<file path="config.mk">
export PLATFORM = ihp-sg13g2
export DESIGN_NAME = keypad_scanner_flat
export DESIGN_NICKNAME = d
export VERILOG_FILES = /design/src/rtl/keypad_pkg.sv /design/src/rtl/keypad_scanner_if.sv /design/src/rtl/keypad_sync.sv /design/src/rtl/keypad_scanner.sv /design/src/flat_wrapper.sv
export SDC_FILE = /design/constraint.sdc
export NUM_CORES = 1
export LEC_CHECK = 0
export BUFFER_PORTS_ARGS = -buffer_cell sg13g2_buf_1
export CORE_UTILIZATION = 53
export CTS_BUF_LIST = sg13g2_buf_16
export DETAILED_ROUTE_END_ITERATION = 12
export GPL_TIMING_DRIVEN = 1
export PLACE_DENSITY = 0.77
export SYNTH_ARGS = -nofsm -noshare
export SYNTH_HDL_FRONTEND = slang
export SYNTH_SLANG_ARGS = --single-unit
</file>
<file path="constraint.sdc">
create_clock -name newClock -period 1.2 [get_ports newClock]
set_input_delay 0.12 -clock newClock [delete_from_list [all_inputs] [get_ports newClock]]
set_output_delay 0.12 -clock newClock [all_outputs]
set_load 0.005 [all_outputs]
</file>
<file path="src/rtl/keypad_pkg.sv">
// keypad_pkg: shared definitions for the matrix keypad scanner.
//   - key class constants (NONE..RESET) carried on keyClass
//   - 5-bit event codes {enable, info} for the letter keys
//   - scanner FSM state type
//   - keymap(): key index (row*COLS + col) -> {class, code}
package keypad_pkg;

    localparam logic [2:0] ClsNone     = 3'd0;
    localparam logic [2:0] ClsNumber   = 3'd1;
    localparam logic [2:0] ClsOperator = 3'd2;
    localparam logic [2:0] ClsEqual    = 3'd3;
    localparam logic [2:0] ClsClear    = 3'd4;
    localparam logic [2:0] ClsReset    = 3'd5;

    localparam logic [4:0] CodeNone = 5'b00000;
    localparam logic [4:0] CodeF    = 5'b11111;
    localparam logic [4:0] CodeE    = 5'b11110;
    localparam logic [4:0] CodeD    = 5'b11101;
    localparam logic [4:0] CodeC    = 5'b11100;
    localparam logic [4:0] CodeB    = 5'b11011;
    localparam logic [4:0] CodeA    = 5'b11010;

    typedef enum logic [1:0] {
        StScan,
        StDebounce,
        StPressed
    } state_e;

    typedef struct packed {
        logic [2:0] cls;
        logic [4:0] code;
    } key_info_t;

    // Row-major layout: 1 2 3 F / 4 5 6 E / 7 8 9 D / A 0 B C.
    // Digits encode as {1, bcd}.
    function automatic key_info_t keymap(input logic [3:0] index);
        key_info_t info;
        case (index)
            4'd0:    info = '{cls: ClsNumber,   code: 5'b10001};
            4'd1:    info = '{cls: ClsNumber,   code: 5'b10010};
            4'd2:    info = '{cls: ClsNumber,   code: 5'b10011};
            4'd3:    info = '{cls: ClsOperator, code: CodeF};
            4'd4:    info = '{cls: ClsNumber,   code: 5'b10100};
            4'd5:    info = '{cls: ClsNumber,   code: 5'b10101};
            4'd6:    info = '{cls: ClsNumber,   code: 5'b10110};
            4'd7:    info = '{cls: ClsOperator, code: CodeE};
            4'd8:    info = '{cls: ClsNumber,   code: 5'b10111};
            4'd9:    info = '{cls: ClsNumber,   code: 5'b11000};
            4'd10:   info = '{cls: ClsNumber,   code: 5'b11001};
            4'd11:   info = '{cls: ClsOperator, code: CodeD};
            4'd12:   info = '{cls: ClsReset,    code: CodeA};
            4'd13:   info = '{cls: ClsNumber,   code: 5'b10000};
            4'd14:   info = '{cls: ClsEqual,    code: CodeB};
            default: info = '{cls: ClsClear,    code: CodeC};
        endcase
        return info;
    endfunction

endpackage

</file>
<file path="src/rtl/keypad_scanner_if.sv">
// keypad_scanner_if: keypad pins plus the decoded key-event bus.
//   rowSense  raw rows, active low (driven by the keypad)
//   colDrive  column strobes, active low, one bit low at a time
//   keyValid  one-cycle pulse per accepted press
//   keyClass  key class tag, keyCode 5-bit event code
//   keyHeld   high from accepted press to accepted release
// master: the scanner side; slave: keypad pins / event consumer side.
interface keypad_scanner_if #(
    parameter int unsigned ROWS = 4,
    parameter int unsigned COLS = 4
);
    logic [ROWS-1:0] rowSense;
    logic [COLS-1:0] colDrive;
    logic            keyValid;
    logic [2:0]      keyClass;
    logic [4:0]      keyCode;
    logic            keyHeld;

    modport master (
        input  rowSense,
        output colDrive, keyValid, keyClass, keyCode, keyHeld
    );

    modport slave (
        output rowSense,
        input  colDrive, keyValid, keyClass, keyCode, keyHeld
    );
endinterface

</file>
<file path="src/rtl/keypad_sync.sv">
// keypad_sync: Width-bit two-flop synchroniser with asynchronous active-low reset.
//   clk_i   sampling clock
//   rst_ni  asynchronous reset, active low; both stages load ResetVal
//   d_i     asynchronous input
//   q_o     synchronised output (2 cycles of latency)
module keypad_sync #(
    parameter int unsigned     Width    = 4,
    parameter logic [Width-1:0] ResetVal = '0
) (
    input  logic             clk_i,
    input  logic             rst_ni,
    input  logic [Width-1:0] d_i,
    output logic [Width-1:0] q_o
);
    logic [Width-1:0] meta_q;
    logic [Width-1:0] sync_q;

    always_ff @(posedge clk_i or negedge rst_ni) begin
        if (!rst_ni) begin
            meta_q <= ResetVal;
            sync_q <= ResetVal;
        end else begin
            meta_q <= d_i;
            sync_q <= meta_q;
        end
    end

    assign q_o = sync_q;
endmodule

</file>
<file path="src/rtl/keypad_scanner.sv">
// keypad_scanner: strobes keypad columns, samples rows once per SCAN_DIV window,
// debounces press and release over DEBOUNCE samples and emits one event per press.
//   newClock  system clock (rising edge)
//   resetN    asynchronous reset, active low
//   bus       keypad_scanner_if master: rowSense in; colDrive, keyValid,
//             keyClass, keyCode, keyHeld out
module keypad_scanner
    import keypad_pkg::*;
#(
    parameter int unsigned ROWS     = 4,
    parameter int unsigned COLS     = 4,
    parameter int unsigned SCAN_DIV = 1000,
    parameter int unsigned DEBOUNCE = 8
) (
    input  logic             newClock,
    input  logic             resetN,
    keypad_scanner_if.master bus
);
    localparam int unsigned RowW = (ROWS > 1) ? $clog2(ROWS) : 1;
    localparam int unsigned ColW = (COLS > 1) ? $clog2(COLS) : 1;
    localparam int unsigned DivW = $clog2(SCAN_DIV);
    localparam int unsigned CntW = $clog2(DEBOUNCE + 1);

    localparam logic [DivW-1:0] DivLast = DivW'(SCAN_DIV - 1);
    localparam logic [ColW-1:0] ColLast = ColW'(COLS - 1);
    localparam logic [CntW-1:0] CntLast = CntW'(DEBOUNCE);

    logic [ROWS-1:0] rows_sync;
    logic [ROWS-1:0] rows_low;
    logic            one_low;
    logic            none_low;
    logic [RowW-1:0] row_idx;
    logic            sample;
    logic [ColW-1:0] col_next;
    logic [COLS-1:0] col_drive;
    key_info_t       key_info;

    state_e          state_q, state_d;
    logic [DivW-1:0] div_q;
    logic [ColW-1:0] col_q, col_d;
    logic [RowW-1:0] row_q, row_d;
    logic [CntW-1:0] cnt_q, cnt_d;
    logic [CntW-1:0] rel_q, rel_d;
    logic            valid_q, valid_d;
    logic [2:0]      class_q, class_d;
    logic [4:0]      code_q, code_d;
    logic            held_q, held_d;

    // Resets to all-ones so the idle (no key) level is seen during and after reset.
    keypad_sync #(
        .Width    (ROWS),
        .ResetVal ({ROWS{1'b1}})
    ) u_sync (
        .clk_i  (newClock),
        .rst_ni (resetN),
        .d_i    (bus.rowSense),
        .q_o    (rows_sync)
    );

    always_comb begin
        rows_low = ~rows_sync;
        none_low = (rows_low == '0);
        // Exactly one bit set: non-zero and clearing the lowest set bit leaves zero.
        one_low  = !none_low && ((rows_low & (rows_low - ROWS'(1))) == '0);
        row_idx  = '0;
        for (int r = 0; r < ROWS; r++) begin
            if (rows_low[r]) row_idx = RowW'(r);
        end
    end

    assign sample   = (div_q == DivLast);
    assign col_next = (col_q == ColLast) ? '0 : col_q + ColW'(1);
    assign key_info = keymap(4'(row_q) * 4'(COLS) + 4'(col_q));

    always_comb begin
        col_drive        = '1;
        col_drive[col_q] = 1'b0;
    end

    always_comb begin
        state_d = state_q;
        col_d   = col_q;
        row_d   = row_q;
        cnt_d   = cnt_q;
        rel_d   = rel_q;
        valid_d = 1'b0;
        class_d = class_q;
        code_d  = code_q;
        held_d  = held_q;

        if (sample) begin
            unique case (state_q)
                StScan: begin
                    if (one_low) begin
                        row_d   = row_idx;
                        cnt_d   = CntW'(1);
                        state_d = StDebounce;
                    end else begin
                        col_d = col_next;
                    end
                end
                StDebounce: begin
                    if (one_low && (row_idx == row_q)) begin
                        if (cnt_q + CntW'(1) == CntLast) begin
                            cnt_d   = '0;
                            valid_d = 1'b1;
                            class_d = key_info.cls;
                            code_d  = key_info.code;
                            held_d  = 1'b1;
                            state_d = StPressed;
                        end else begin
                            cnt_d = cnt_q + CntW'(1);
                        end
                    end else begin
                        cnt_d   = '0;
                        col_d   = col_next;
                        state_d = StScan;
                    end
                end
                StPressed: begin
                    // Any low row on the frozen column, including a second key, holds the press.
                    if (none_low) begin
                        if (rel_q + CntW'(1) == CntLast) begin
                            rel_d   = '0;
                            held_d  = 1'b0;
                            class_d = ClsNone;
                            code_d  = CodeNone;
                            col_d   = col_next;
                            state_d = StScan;
                        end else begin
                            rel_d = rel_q + CntW'(1);
                        end
                    end else begin
                        rel_d = '0;
                    end
                end
                default: state_d = StScan;
            endcase
        end
    end

    always_ff @(posedge newClock or negedge resetN) begin
        if (!resetN) begin
            state_q <= StScan;
            div_q   <= '0;
            col_q   <= '0;
            row_q   <= '0;
            cnt_q   <= '0;
            rel_q   <= '0;
            valid_q <= 1'b0;
            class_q <= ClsNone;
            code_q  <= CodeNone;
            held_q  <= 1'b0;
        end else begin
            state_q <= state_d;
            div_q   <= sample ? '0 : div_q + DivW'(1);
            col_q   <= col_d;
            row_q   <= row_d;
            cnt_q   <= cnt_d;
            rel_q   <= rel_d;
            valid_q <= valid_d;
            class_q <= class_d;
            code_q  <= code_d;
            held_q  <= held_d;
        end
    end

    assign bus.colDrive = col_drive;
    assign bus.keyValid = valid_q;
    assign bus.keyClass = class_q;
    assign bus.keyCode  = code_q;
    assign bus.keyHeld  = held_q;
endmodule

</file>
<file path="src/flat_wrapper.sv">
// flat-port wrapper written by rule: the top's interface ports become plain ports
module keypad_scanner_flat import keypad_pkg::*;
#(
    parameter int unsigned ROWS     = 4,
    parameter int unsigned COLS     = 4,
    parameter int unsigned SCAN_DIV = 1000,
    parameter int unsigned DEBOUNCE = 8
)
  (newClock, resetN, bus_rowSense, bus_colDrive, bus_keyValid, bus_keyClass, bus_keyCode, bus_keyHeld);
  keypad_scanner_if #(.ROWS(ROWS), .COLS(COLS)) bus_i ();
  input  logic newClock;
  input  logic resetN;
  input wire logic [$bits(bus_i.rowSense)-1:0] bus_rowSense;
  output wire logic [$bits(bus_i.colDrive)-1:0] bus_colDrive;
  output wire logic [$bits(bus_i.keyValid)-1:0] bus_keyValid;
  output wire logic [$bits(bus_i.keyClass)-1:0] bus_keyClass;
  output wire logic [$bits(bus_i.keyCode)-1:0] bus_keyCode;
  output wire logic [$bits(bus_i.keyHeld)-1:0] bus_keyHeld;
  assign bus_i.rowSense = bus_rowSense;
  assign bus_colDrive = bus_i.colDrive;
  assign bus_keyValid = bus_i.keyValid;
  assign bus_keyClass = bus_i.keyClass;
  assign bus_keyCode = bus_i.keyCode;
  assign bus_keyHeld = bus_i.keyHeld;
  keypad_scanner #(.ROWS(ROWS), .COLS(COLS), .SCAN_DIV(SCAN_DIV), .DEBOUNCE(DEBOUNCE)) u_core (.newClock(newClock), .resetN(resetN), .bus(bus_i));
endmodule
</file>
Word level (Yosys, flattened, before mapping)
Memories as Yosys holds them, arrays and structs flattened.
Cells that the tools add are included.
{ "totals": {"reg_bits": 42, "latchBits": 0, "mem_bits_rw": 0, "rom_bits": 112, "elab_cells": 98, "memories": 1} }
{ "memory_table": {"columns": ["memory", "depth", "word_bits", "rd", "rd_ports_with_merged_regs", "wr", "line", "text"], "rows": [
  ["(no name shown)", 16, 7, 1, 0, 0, "keypad_pkg.sv:38", "case (index)"]
]} }
{ "op_classes": {"addsub": 6, "n_mul": 0, "n_div": 0, "magnitude_cmp": 2, "n_eq_ne": 15, "shift": 0, "mux": 43, "bitwise_logic": 3, "n_reduce_logical": 16} }
{ "ops": {"columns": ["cell", "count"], "rows": [
  ["2-bit 2-to-1 mux", 12],
  ["4-bit 2-to-1 mux", 5],
  ["5-bit 2-to-1 mux", 4],
  ["3-bit 2-to-1 mux", 4],
  ["2-bit one-hot mux with 3 select lines", 2],
  ["6-bit AND reduction", 2],
  ["10-bit by 1-bit adder with 10-bit output (second input constant)", 1],
  ["10-bit == test (second input constant)", 1],
  ["1-bit 2-to-1 mux", 10],
  ["10-bit 2-to-1 mux", 1],
  ["2-bit by 1-bit != test with 1-bit output (second input constant)", 5],
  ["5-bit one-hot mux with 2 select lines", 1],
  ["4-bit by 1-bit adder with 4-bit output (second input constant)", 2],
  ["4-bit == test (second input constant)", 2],
  ["4-bit logical NOT", 2],
  ["4-bit NOT", 2],
  ["4-bit one-hot mux with 2 select lines", 1],
  ["3-bit one-hot mux with 2 select lines", 1],
  ["3-bit AND reduction", 2],
  ["5-bit AND reduction", 1],
  ["4-bit by 2-bit adder with 4-bit output", 1],
  ["4-bit AND", 1],
  ["2-bit == test (second input constant)", 2],
  ["2-bit != test (second input constant)", 2],
  ["15 further kinds", 18]
]} }

Longest topological paths before layout
Gate-level depths: netlist of the first run.
{ "logic_depth": {"ltp_word": 9, "ltp_mapped": 8, "mapped_depth_nobuf": 6} }

Hierarchy
From an unflattened synthesis of the first run, not the netlist that was laid out.
{ "unflattened": {"hier_cells": 216, "area_unflattened_um2": 3637.7} }
{ "modules_own_cells": {"columns": ["mod", "instances", "cells_each", "area_per_inst_um2"], "rows": [
  ["keypad_scanner", 1, 200, 3187.7],
  ["keypad_sync", 1, 16, 450.0]
]} }

Worst setup path after synthesis of the first run
OpenSTA, ideal clock, no wires.
{ "synth_path": {"path_kind": "flip-flop to flip-flop", "from": "register u_core.u_sync.sync_q[3], in the netlist u_core.u_sync.q_o[3]", "to": "register u_core.class_q[2], in the netlist u_core.bus.keyClass[2]", "setup_ns": 0.129, "t_arrival_ns": 1.109, "path_slack_ns": -0.038, "path_stages_with_launch": 9, "n_path_buf": 2, "period_less_slack_ns": 1.238, "cell_sequence": "dfrbpq_1 buf_16 nand2b_1 o21ai_1 a221oi_1 or4_2 buf_8 nand3_1 o21ai_1"} }
{ "synth_via": {"elab_chain_cells": 8, "word_cells_on_any_way": 13, "classes_between": "add/sub (1); eq/ne (3); mux (1); bitwise (2); reduce/logical (6)"} }
{ "synth_rtl": {"columns": ["element", "line", "text"], "rows": [
  ["start: declaration", "keypad_sync.sv:16", "logic [Width-1:0] sync_q;"],
  ["start signal: assignment", "keypad_sync.sv:21", "sync_q <= ResetVal;"],
  ["start signal: assignment", "keypad_sync.sv:24", "sync_q <= meta_q;"],
  ["4-bit NOT *", "keypad_scanner.sv:61", "rows_low = ~rows_sync;"],
  ["4-bit by 1-bit subtractor with 4-bit output", "keypad_scanner.sv:64", "one_low = !none_low && ((rows_low & (rows_low - ROWS'(1))) == '0);"],
  ["4-bit AND", "keypad_scanner.sv:64", null],
  ["4-bit logical NOT", "keypad_scanner.sv:64", null],
  ["1-bit logical AND", "keypad_scanner.sv:64", null],
  ["1-bit logical AND", "keypad_scanner.sv:103", "if (one_low && (row_idx == row_q)) begin"],
  ["2-bit by 1-bit != test with 1-bit output (no source line)", null, null],
  ["6-bit AND reduction (no source line) *", null, null],
  ["end signal: assignment", "keypad_scanner.sv:151", "class_q <= ClsNone;"],
  ["end signal: assignment", "keypad_scanner.sv:162", "class_q <= class_d;"],
  ["end: declaration", "keypad_scanner.sv:45", "logic [2:0] class_q, class_d;"]
]} }
Mark *: on every way between the ends. The rest lies on a longest branch, timed or not.
A chain may end at the register's enable or synchronous reset.

Worst setup path after layout of the first run
{ "layout_path": {"from": "register u_core.u_sync.sync_q[3], in the netlist u_core.u_sync.q_o[3]", "to": "register u_core.col_q[1]"} }
{ "layout_via": {"elab_chain_cells": 8, "word_cells_on_any_way": 14, "classes_between": "add/sub (1); eq/ne (4); mux (1); bitwise (2); reduce/logical (6)"} }
{ "layout_rtl": {"columns": ["element", "line", "text"], "rows": [
  ["4-bit NOT *", "keypad_scanner.sv:61", null],
  ["4-bit by 1-bit subtractor with 4-bit output", "keypad_scanner.sv:64", null],
  ["4-bit AND", "keypad_scanner.sv:64", null],
  ["4-bit logical NOT", "keypad_scanner.sv:64", null],
  ["1-bit logical AND", "keypad_scanner.sv:64", null],
  ["1-bit logical AND", "keypad_scanner.sv:103", null],
  ["2-bit != test (no source line)", null, null],
  ["6-bit AND reduction (no source line) *", null, null],
  ["end signal: assignment", "keypad_scanner.sv:157", "col_q <= col_d;"],
  ["end: declaration", "keypad_scanner.sv:40", "logic [ColW-1:0] col_q, col_d;"]
]} }
Marks and branches as above.

==> metrics, run 1 <==
status=complete, but fails checks; violated checks=negative setup slack; PD cells=about 720 nW/um2; total wire length=around 6700 um; Final Cell Area=4860 um2; Initial Util=54.5%; crit path launch type=register; Finish-stage setup viols=10; vias in the first global route=1754; WP data arrival=1290 ps; hpwl dp=4480 um; min Tclk post-route=approximately 1300 ps; Synth Flop Type=dfrbpq_1; CP Data Required Time=around 1200 ps; Skew-Pair Late Insertion Delay=160 ps; post-synth cell types=31; setup ws final=-52.1 ps; Avg Cell Area, Syn=17.2 um2; vias per inst=6.02; first-pass GRT wire length=roughly 10000 um; Combinational Power Share=1.9%; Switching Power=494 uW; Top delay family on crit path=compound AO/OA/AOI/OAI gates; RSZ-0062 raised after global routing=yes; worst-margin pin slew=around 220 ps; max-fanout violation count=0; Max IR drop VDD=0.00765 V; initial antenna violation count=0; Setup Crit Path Kind=register to register; die height=roughly 120 um; Max Cap Viol=0; H-tree Lvls=3; Slew Viols, Final=0; switching share of power=14.2%; syn_nets=228; Tcrit/Tclk final=104%; Reg power frac=53.4%; GP Congestion=0.455; worst path cell trace=nand2b_1 > o21ai_1 > a221oi_1 > buf_2 > a21o_1 > nand3_1 > xnor2_1; n_diodes=0; CTS tree=built; Fmax achieved=~800 MHz; IO Pins=20; largest net degree at the start of global routing=9; Area Overhead vs Synth=26.9%; Clock Pin Slew Worst Setup and Hold Paths=approximately 20 ps; synthesized flop and latch total=just over 40; Seq/Total Area, Yosys=52.5%; Slew HR=91.1%; Mapped Cells=222; largest stage delay on the critical path=approximately 240 ps; Metal4 WL=437 um; die area=roughly 14000 um2; post-route ant nets=0; Clock power frac=about 45%; fraction of layout cells with a size suffix above 1=roughly 17%; First DRT Iteration DRCs=93; overall power=3.47 mW; Die W=120 um; gr usage total=6.52%; Core Rows=22; Well Taps=0; Final Net Count=309; DP Area=4150 um2; Mapped Area=between 3000 and 4000 um2; drc violations=0; total number of vias=1855; Metal3 WL=2650 um; Routed WL per cell=21.9 um; CORE AREA=about 7000 um2; synth warn=1; Hold Buf Count CTS=0; root buffer cell=buf_16; 1st-pass router iterations=4; worst min-delay path class=input pin to register; Leak=172 nW; WL Metal2=3650 um; number of CTS-inserted buffers=9; CTS sink count=41; Final Hold Violating Endpoints=0; skew final=2.63 ps; Worst Setup End Kind=register; CP max FO=8; GRT Residual Overflow=0; clock tree buffer depth=2; Pint=2.98 mW; buffers added on ports=19; CP max stage cell=dfrbpq_2; Bufs and invs on worst path=1
-- routing by layer --
metal	vias up	GRT usage (%)	part of all wire, %
Metal3	65	9.26	39
Metal1	967	-	-
Metal2	821	17.9	54
Metal5	-	0	0.030
Metal4	2	0	6.5
-- cell type report --
| class | count | area, um2 |
|---|---|---|
| fillers | 320 | 2170 |
| flip-flops and latches | 41 | 2020 |
| multi-input cells | 155 | 1660 |
| repair buffers | 80 | 642 |
| clock buffers | 9 | 408 |
| inverters | 16 | 87.1 |
| clock inverters | 7 | 38.1 |
-- cells by family (layout without fill, tap and decap cells) --
logic type | count (synthesis) | after routing | share of synthesized area, %
mux | 4 | 4 | 1.90
xor+xnor | 9 | 9 | 3.41
buf+inv | 26 | 112 | 6.78
simple gates | 95 | 95 | 23.0
compound gates | 47 | 47 | 12.4
flops | 41 | 41 | 52.5
-- power by group through the flow --
stage,sequential [mW],combinational (mW),clock (mW)
after floorplan,1.86,0.0311,0
after global placement,1.86,0.0568,0
after detailed placement,1.86,0.0589,0
after CTS,1.85,0.0615,1.57
after global routing,1.85,0.0740,1.64
final,1.85,0.0664,1.55
-- flip-flops by register name, summed over array words and instances (netlist names) --
signal / count
u_core.col_q: 2
u_core.u_sync.meta_q: 4
u_core.state_q: 2
u_core.u_sync.q_o: 4
u_core.div_q: 10
u_core.rel_q: 4
u_core.bus.keyHeld: 1
u_core.cnt_q: 4
u_core.row_q: 2
u_core.bus.keyValid: 1
u_core.bus.keyCode: 4
u_core.bus.keyClass: 3
-- stage by stage --
stage / setup WS [ps] / util (%) / setup TNS (ps) / std cells / hold slack, ps
2_1_floorplan: 0.443 / - / 0 / 222 / 171
3_3_place_gp: -30.2 / 59.1 / -36.3 / 278 / 184
3_5_place_dp: -34.6 / 59.1 / -169 / 278 / 186
4_1_cts: -34.0 / 67.3 / -185 / 299 / 55.0
5_1_grt: -139 / 69.1 / -1930 / 308 / 64.5
6_report: -52.1 / 69.1 / -192 / 308 / 65.0
-- synthesized netlist by cell type (5+ instances only) --
library cell  instances  area (um2)
a21oi_1               6        54.4
nand2_1              21         152
o21ai_1              26         236
nor3_1                9        81.6
nor2_1               11        79.8
nand3_1              13         118
dfrbpq_1             41        2010
inv_1                16        87.1
a21o_1                9         114
a22oi_1               5        54.2
nand2b_1             11        99.8
nand4_1               6        65.3
xnor2_1               5        72.6
-- worst paths after layout --
check | from | to | slack [ps] | cells past startpoint
max reg2reg | u_core.u_sync.q_o[3] | u_core.col_q[1] | -50 | 7
max | u_core.u_sync.q_o[3] | u_core.col_q[1] | -50 | 7
min | bus_rowSense[2] | u_core.u_sync.meta_q[2] | 60 | 2
min reg2reg | u_core.u_sync.meta_q[2] | u_core.u_sync.q_o[2] | 190 | 0
min in group asynchronous | resetN | u_core.div_q[6] | 260 | 1
max in group asynchronous | resetN | u_core.col_q[0] | 610 | 3
-- placed cells by master (no fill, tap or decap), types with 6 or more instances in the layout --
cell,count
nor2_1,6
buf_2,12
a21o_1,9
nand2_1,18
o21ai_1,26
nor3_1,7
nand3_1,13
buf_1,65
buf_16,9
inv_1,23
nand2b_1,9
dfrbpq_1,37
nor2_2,6
nand4_1,6
-- what timing repair did --
action                     4_1_cts  5_1_grt
setup endpoints to repair       15       22
setup buffers                    5       10
pin swaps                       13       23
resized for setup               14       19
Note: power is estimated with default switching activity, not from simulation.
==> run 2: changes to the inputs <==
--- a/config.mk
+++ b/config.mk
@@ -10,7 +10,7 @@
 export CTS_BUF_LIST = sg13g2_buf_16
 export DETAILED_ROUTE_END_ITERATION = 12
 export GPL_TIMING_DRIVEN = 1
-export PLACE_DENSITY = 0.77
+export PLACE_DENSITY_LB_ADDON = 0.05
 export SYNTH_ARGS = -nofsm -noshare
 export SYNTH_HDL_FRONTEND = slang
 export SYNTH_SLANG_ARGS = --single-unit
==> metrics, run 2 (same netlist as run 1, synthesis figures left out) <==
Metal3 WL=2650 um (about the same); max-fanout violation count=0 (unchanged); Clock power frac=44.5% (-0.2 points); Final Hold Violating Endpoints=0 (unchanged); Fmax achieved=794 MHz (-0.63%); vias in the first global route=1833 (+4.5%); largest net degree at the start of global routing=9 (unchanged); switching share of power=13.9% (-0.32 points); Combinational Power Share=1.9% (about the same); Placed Cells=285 (+2.5%); die height=120 um (unchanged); Core Rows=22 (unchanged); Fin Setup TNS=-315 ps (-124 ps); Non-Filler Instances=310 (+0.65%); CORE AREA=7030 um2 (unchanged); PD cells=711 nW/um2 (-0.55%); GRT Residual Overflow=0 (unchanged); total wire length=6830 um (+1.2%); CTS sink count=41 (unchanged); First DRT Iteration DRCs=79 (-15%); Routed WL per cell=22.0 um (+0.58%); crit path launch type=register; fraction of layout cells with a size suffix above 1=16.1% (-1.1 points); Slew HR=91.0% (-0.10 points); area of the multi-input gates=1650 um2 (-0.87%); worst min-delay path class=input pin to register; Max Used Layer=Metal4; Finish-stage setup viols=9 (-1); Top reg by flops=u_core.div_q; Hold Buf Count CTS=0 (unchanged); worst-margin pin slew=227 ps (+2.57 ps); Leak=165 nW (-3.6%); Reg power frac=53.6% (+0.2 points); violated checks=negative setup slack; Well Taps=0 (unchanged); status=complete, but fails checks; Pint=2.98 mW (+0.12%); Setup Crit Path Kind=register to register; Skew-Pair Late Insertion Delay=160 ps (about the same); setup ws final=-60.0 ps (-7.91 ps); CP max FO=7 (-1); CP Data Required Time=1230 ps (about the same); first-pass GRT wire length=11100 um (+5.9%); hpwl dp=5030 um (+12%); min Tclk post-route=1260 ps (+7.91 ps); Slew Viols, Final=0 (unchanged); RSZ-0062 raised after global routing=yes; commonest non-fill, non-tap cell in the layout=buf_1; drc violations=0 (unchanged); GP Congestion=0.483 (+6.1%); Final Net Count=311 (+0.65%); Initial Util=54.5% (unchanged); most frequent cells in the layout=66 x buf_1, 38 x dfrbpq_1, 26 x o21ai_1; clock tree buffer depth=2 (unchanged); Metal4 WL=277 um (-37%); Clock Pin Slew Worst Setup and Hold Paths=20 ps (about the same); fill count=338 (+5.6%); root buffer cell=buf_16; Max IR drop VDD=0.0107 V (+40%); vias per inst=5.97 (-0.91%); Worst Setup End Kind=register; Switching Power=482 uW (-2.5%); n_diodes=0 (unchanged); post-route ant nets=0 (unchanged); Tcrit/Tclk final=105% (+0.66 points); initial antenna violation count=0 (unchanged); final design utilization=69.3% (+0.21 points); gr usage total=7.05% (+0.53 points); total number of vias=1850 (-0.27%); skew final=3.52 ps (+0.886 ps); WL Metal2=3890 um (+6.7%); buffers added on ports=19 (unchanged); Max Cap Viol=0 (unchanged); number of CTS-inserted buffers=9 (unchanged); CTS tree=built; Area Overhead vs Synth=27.3%; IO Pins=20 (unchanged); WP data arrival=1290 ps (about the same); H-tree Lvls=3 (unchanged); die area=14400 um2 (unchanged); Storage cell area=2010 um2 (about the same); max reg flops=10 (unchanged); Die W=120 um (unchanged); 1st-pass router iterations=4 (unchanged)
-- run 2: cell count changes in the layout (fill, tap and decap cells not counted), sizes merged --
cell / previous run / this run
buf: 89 / 91
-- run 2: what timing repair did --
item,in CTS,in global routing
setup buffers,5,5
endpoints found under the setup margin,12,20
pin swaps,5,20
endpoints found under the hold margin,0,0
gates resized for setup,11,14
-- run 2: area by class of cell --
cell class	count	share of cell area, %
Clock buffer	9	8.38
Clock inverter	7	0.782
Inverter	16	1.79
Multi-Input combinational cell	155	33.9
Sequential cell	41	41.4
Timing Repair Buffer	82	13.8
-- run 2: path summary, 6_finish.rpt --
path | from | end | slack (ps) | cells past startpoint
worst min register to register | u_core.u_sync.meta_q[1] | u_core.u_sync.q_o[1] | 190 | 0
min in group asynchronous | resetN | u_core.col_q[1] | 320 | 1
worst max-delay path | u_core.u_sync.q_o[2] | u_core.bus.keyClass[1] | -60 | 7
worst min-delay path | bus_rowSense[3] | u_core.u_sync.meta_q[3] | 60 | 2
max in group asynchronous | resetN | u_core.rel_q[1] | 620 | 2
worst max register to register | u_core.u_sync.q_o[2] | u_core.bus.keyClass[1] | -60 | 7
-- run 2: worst max-delay path, cell delays in order, from the launching register on --
cell	delay (ps)
dfrbpq_2	210
nand2b_2	130
nor4_2	130
a221oi_1	60
buf_2	120
or4_2	260
buf_2	110
o21ai_1	100
-- run 2: per-layer routing --
| layer | up-vias | track usage, % |
|---|---|---|
| Metal1 | 977 | - |
| Metal2 | 827 | 19.6 |
| Metal3 | 46 | 9.82 |
| Metal4 | 0 | 0.0333 |
| Metal5 | - | 0 |
-- run 2: metrics by stage --
| step | hold slack [ps] | setup WS, ps | power [mW] | area (um2) |
|---|---|---|---|---|
| after floorplan | 171 | 0.443 | 1.89 | 3830 |
| final | 64.5 | -60.0 | 3.46 | 4870 |
| after CTS | 48.1 | -26.0 | 3.48 | 4790 |
| after detailed placement | 185 | -105 | 1.93 | 4230 |
| after global routing | 43.8 | -130 | 3.56 | 4870 |
| after global placement | 187 | -10.9 | 1.92 | 4230 |
-- run 2: power groups by stage --
stage | registers, mW | logic, mW | clock network (mW)
after CTS | 1.85 | 0.0652 | 1.56
final | 1.86 | 0.0661 | 1.54
after floorplan | 1.86 | 0.0311 | 0
after global routing | 1.86 | 0.0742 | 1.63
after detailed placement | 1.87 | 0.0598 | 0
after global placement | 1.86 | 0.0576 | 0
==> run 3: changes to the inputs <==
==> constraint.sdc (replaced) <==
create_clock -name newClock -period 1.2 [get_ports newClock]
set_input_delay 0.24 -clock newClock [delete_from_list [all_inputs] [get_ports newClock]]
set_output_delay 0.24 -clock newClock [all_outputs]
set_load 0.005 [all_outputs]
==> metrics, run 3 (same netlist as run 1, synthesis figures left out) <==
status=complete, but fails checks; violated checks=negative setup slack; Final Hold Violating Endpoints=0 (unchanged); max-fanout violation count=0 (unchanged); Max Cap Viol=0 (unchanged); total wire length=6700 um (-1.9%); buffers added on ports=19 (unchanged); Top delay family on crit path=simple AND/OR/NAND/NOR gates; switching share of power=14.0% (+0.088 points); GP Congestion=0.483 (about the same); Top reg by flops=u_core.div_q; crit path launch type=register; vias in the first global route=1853 (+1.1%); CTS sink count=41 (unchanged); Tcrit/Tclk final=107% (+1.6 points); 1st-pass router iterations=4 (unchanged); CP max stage cell=dfrbpq_2; WP data arrival=1320 ps (+30 ps); H-tree Lvls=3 (unchanged); die height=120 um (unchanged); total number of vias=1901 (+2.8%); Finish-stage setup viols=9 (unchanged); Worst R2R Setup Slack=-80 ps (-20 ps); min Tclk post-route=1280 ps (+19.2 ps); Switching Power=486 uW (+0.86%); largest net degree at the start of global routing=9 (unchanged); largest stage delay on the critical path=200 ps (-60 ps); Placed Cells=283 (-0.70%); Bufs and invs on worst path=2 (unchanged); Worst Hold Path Cells=2 (unchanged); CTS tree=built; most frequent cells in the layout=69 x buf_1, 36 x dfrbpq_1, 26 x o21ai_1; post-route ant nets=0 (unchanged); CP max FO=6 (-1); max reg flops=10 (unchanged); setup ws final=-79.2 ps (-19.2 ps); Clock power frac=44.5% (about the same); Slew Viols, Final=0 (unchanged); Worst Setup End Kind=register; initial antenna violation count=0 (unchanged); gr usage total=6.69% (-0.36 points); number of CTS-inserted buffers=9 (unchanged); die area=14400 um2 (unchanged); Non-Filler Instances=313 (+0.97%); Routed WL per cell=21.4 um (-2.8%); root buffer cell=buf_16; Fmax achieved=782 MHz (-1.5%); Max IR drop VDD=0.0104 V (-2.7%); skew final=3.01 ps (-0.508 ps); GRT Residual Overflow=0 (unchanged); CORE AREA=7030 um2 (unchanged); Slew HR=89.3% (-1.7 points); Well Taps=0 (unchanged); Fin Setup TNS=-563 ps (-248 ps); first-pass GRT wire length=10800 um (-2.0%); hold path endpoint=u_core.u_sync.meta_q[0]; Clock Pin Slew Worst Setup and Hold Paths=20 ps (about the same); worst min-delay path class=input pin to register; Skew-Pair Late Insertion Delay=160 ps (about the same); Area Overhead vs Synth=28.8%; vias per inst=6.07 (+1.8%); Worst Reg-to-Reg Cells=8 (+1); Leak=167 nW (+1.2%); CP Data Required Time=1240 ps (about the same); fraction of layout cells with a size suffix above 1=16.6% (+0.48 points); hold_sp=bus_rowSense[0]; n_diodes=0 (unchanged); IO Pins=20 (unchanged); Setup Crit Path Kind=register to register; Pint=2.99 mW (+0.12%); PD cells=704 nW/um2 (-0.96%); hpwl dp=4850 um (-3.5%); Core Rows=22 (unchanged); clock tree buffer depth=2 (unchanged); worst-margin pin slew=269 ps (+42.6 ps); Die W=120 um (unchanged); Initial Util=54.5% (unchanged); Combinational Power Share=2.0% (about the same); Final Net Count=314 (+0.96%); worst reg2reg startpoint=u_core.u_sync.q_o[2]; Worst R2R End=u_core.cnt_q[2]; overall power=3.47 mW (+0.22%); drc violations=0 (unchanged); Reg power frac=53.5% (about the same); commonest non-fill, non-tap cell in the layout=buf_1; First DRT Iteration DRCs=99 (+25%); RSZ-0062 raised after global routing=yes; worst path cell trace=nand2b_1 > nor4_2 > a221oi_1 > buf_2 > buf_2 > or2_2 > nor4_2 > a21o_1
-- run 3: changes by cell type in the layout (fill, tap and decap cells not counted), moves of 2 or more --
cell and delta:
dfrbpq_2 +2, nor3_2 +2, buf_2 -2, nor3_1 -2
buf_1 +3, buf_8 +2, dfrbpq_1 -2
-- run 3: power groups by stage --
stage	clock network (mW)	registers (mW)	logic, mW
after floorplan	0	1.86	0.0311
after global placement	0	1.87	0.0613
after detailed placement	0	1.87	0.0635
after CTS	1.57	1.86	0.0691
after global routing	1.62	1.86	0.0778
final	1.54	1.86	0.0704
-- run 3: stage by stage --
stage | setup WS (ps) | area (um2) | hold slack (ps) | util, %
final | -79.2 | 4930 | 185 | 70.1
after global routing | -138 | 4930 | 181 | 70.1
after CTS | -28.3 | 4840 | 174 | 68.9
after detailed placement | -88.5 | 4240 | 186 | 60.3
after global placement | -21.3 | 4240 | 185 | 60.3
after floorplan | 0.443 | 3830 | 184 | -
-- run 3: area by class of cell --
class | instances | area (um2)
sequential | 41 | 2020
timing repair buffer | 85 | 724
fill | 320 | 2100
multi-input combinational | 155 | 1650
clock inverter | 7 | 38.1
inverter | 16 | 87.1
clock buffer | 9 | 408
-- run 3: repair_timing --
| action | in CTS | in global routing |
|---|---|---|
| hold buffers | 0 | 0 |
| setup buffers | 8 | 7 |
| setup endpoints to repair | 17 | 23 |
| resized for setup | 17 | 8 |
| pin swaps | 4 | 20 |
-- run 3: worst max-delay path by stage --
| stage | from | end | slack, ps | depth (start not counted) |
|---|---|---|---|---|
| CTS | u_core.div_q[8] | u_core.bus.keyCode[0] | -30 | 6 |
| global placement | u_core.div_q[9] | u_core.cnt_q[2] | -20 | 7 |
| floorplan | u_core.u_sync.q_o[2] | u_core.bus.keyClass[2] | 0.4 | 7 |
| global route | u_core.u_sync.q_o[3] | u_core.bus.keyCode[0] | -140 | 7 |
| detailed placement | u_core.u_sync.q_o[2] | u_core.cnt_q[1] | -90 | 7 |
| finish | u_core.u_sync.q_o[2] | u_core.cnt_q[2] | -80 | 8 |
-- run 3: per-layer routing --
layer,track usage (%),routed length (um),vias to the layer above
Metal5,0,0,-
Metal4,0.0998,231,0
Metal1,-,-,983
Metal2,17.6,3750,865
Metal3,9.99,2710,53
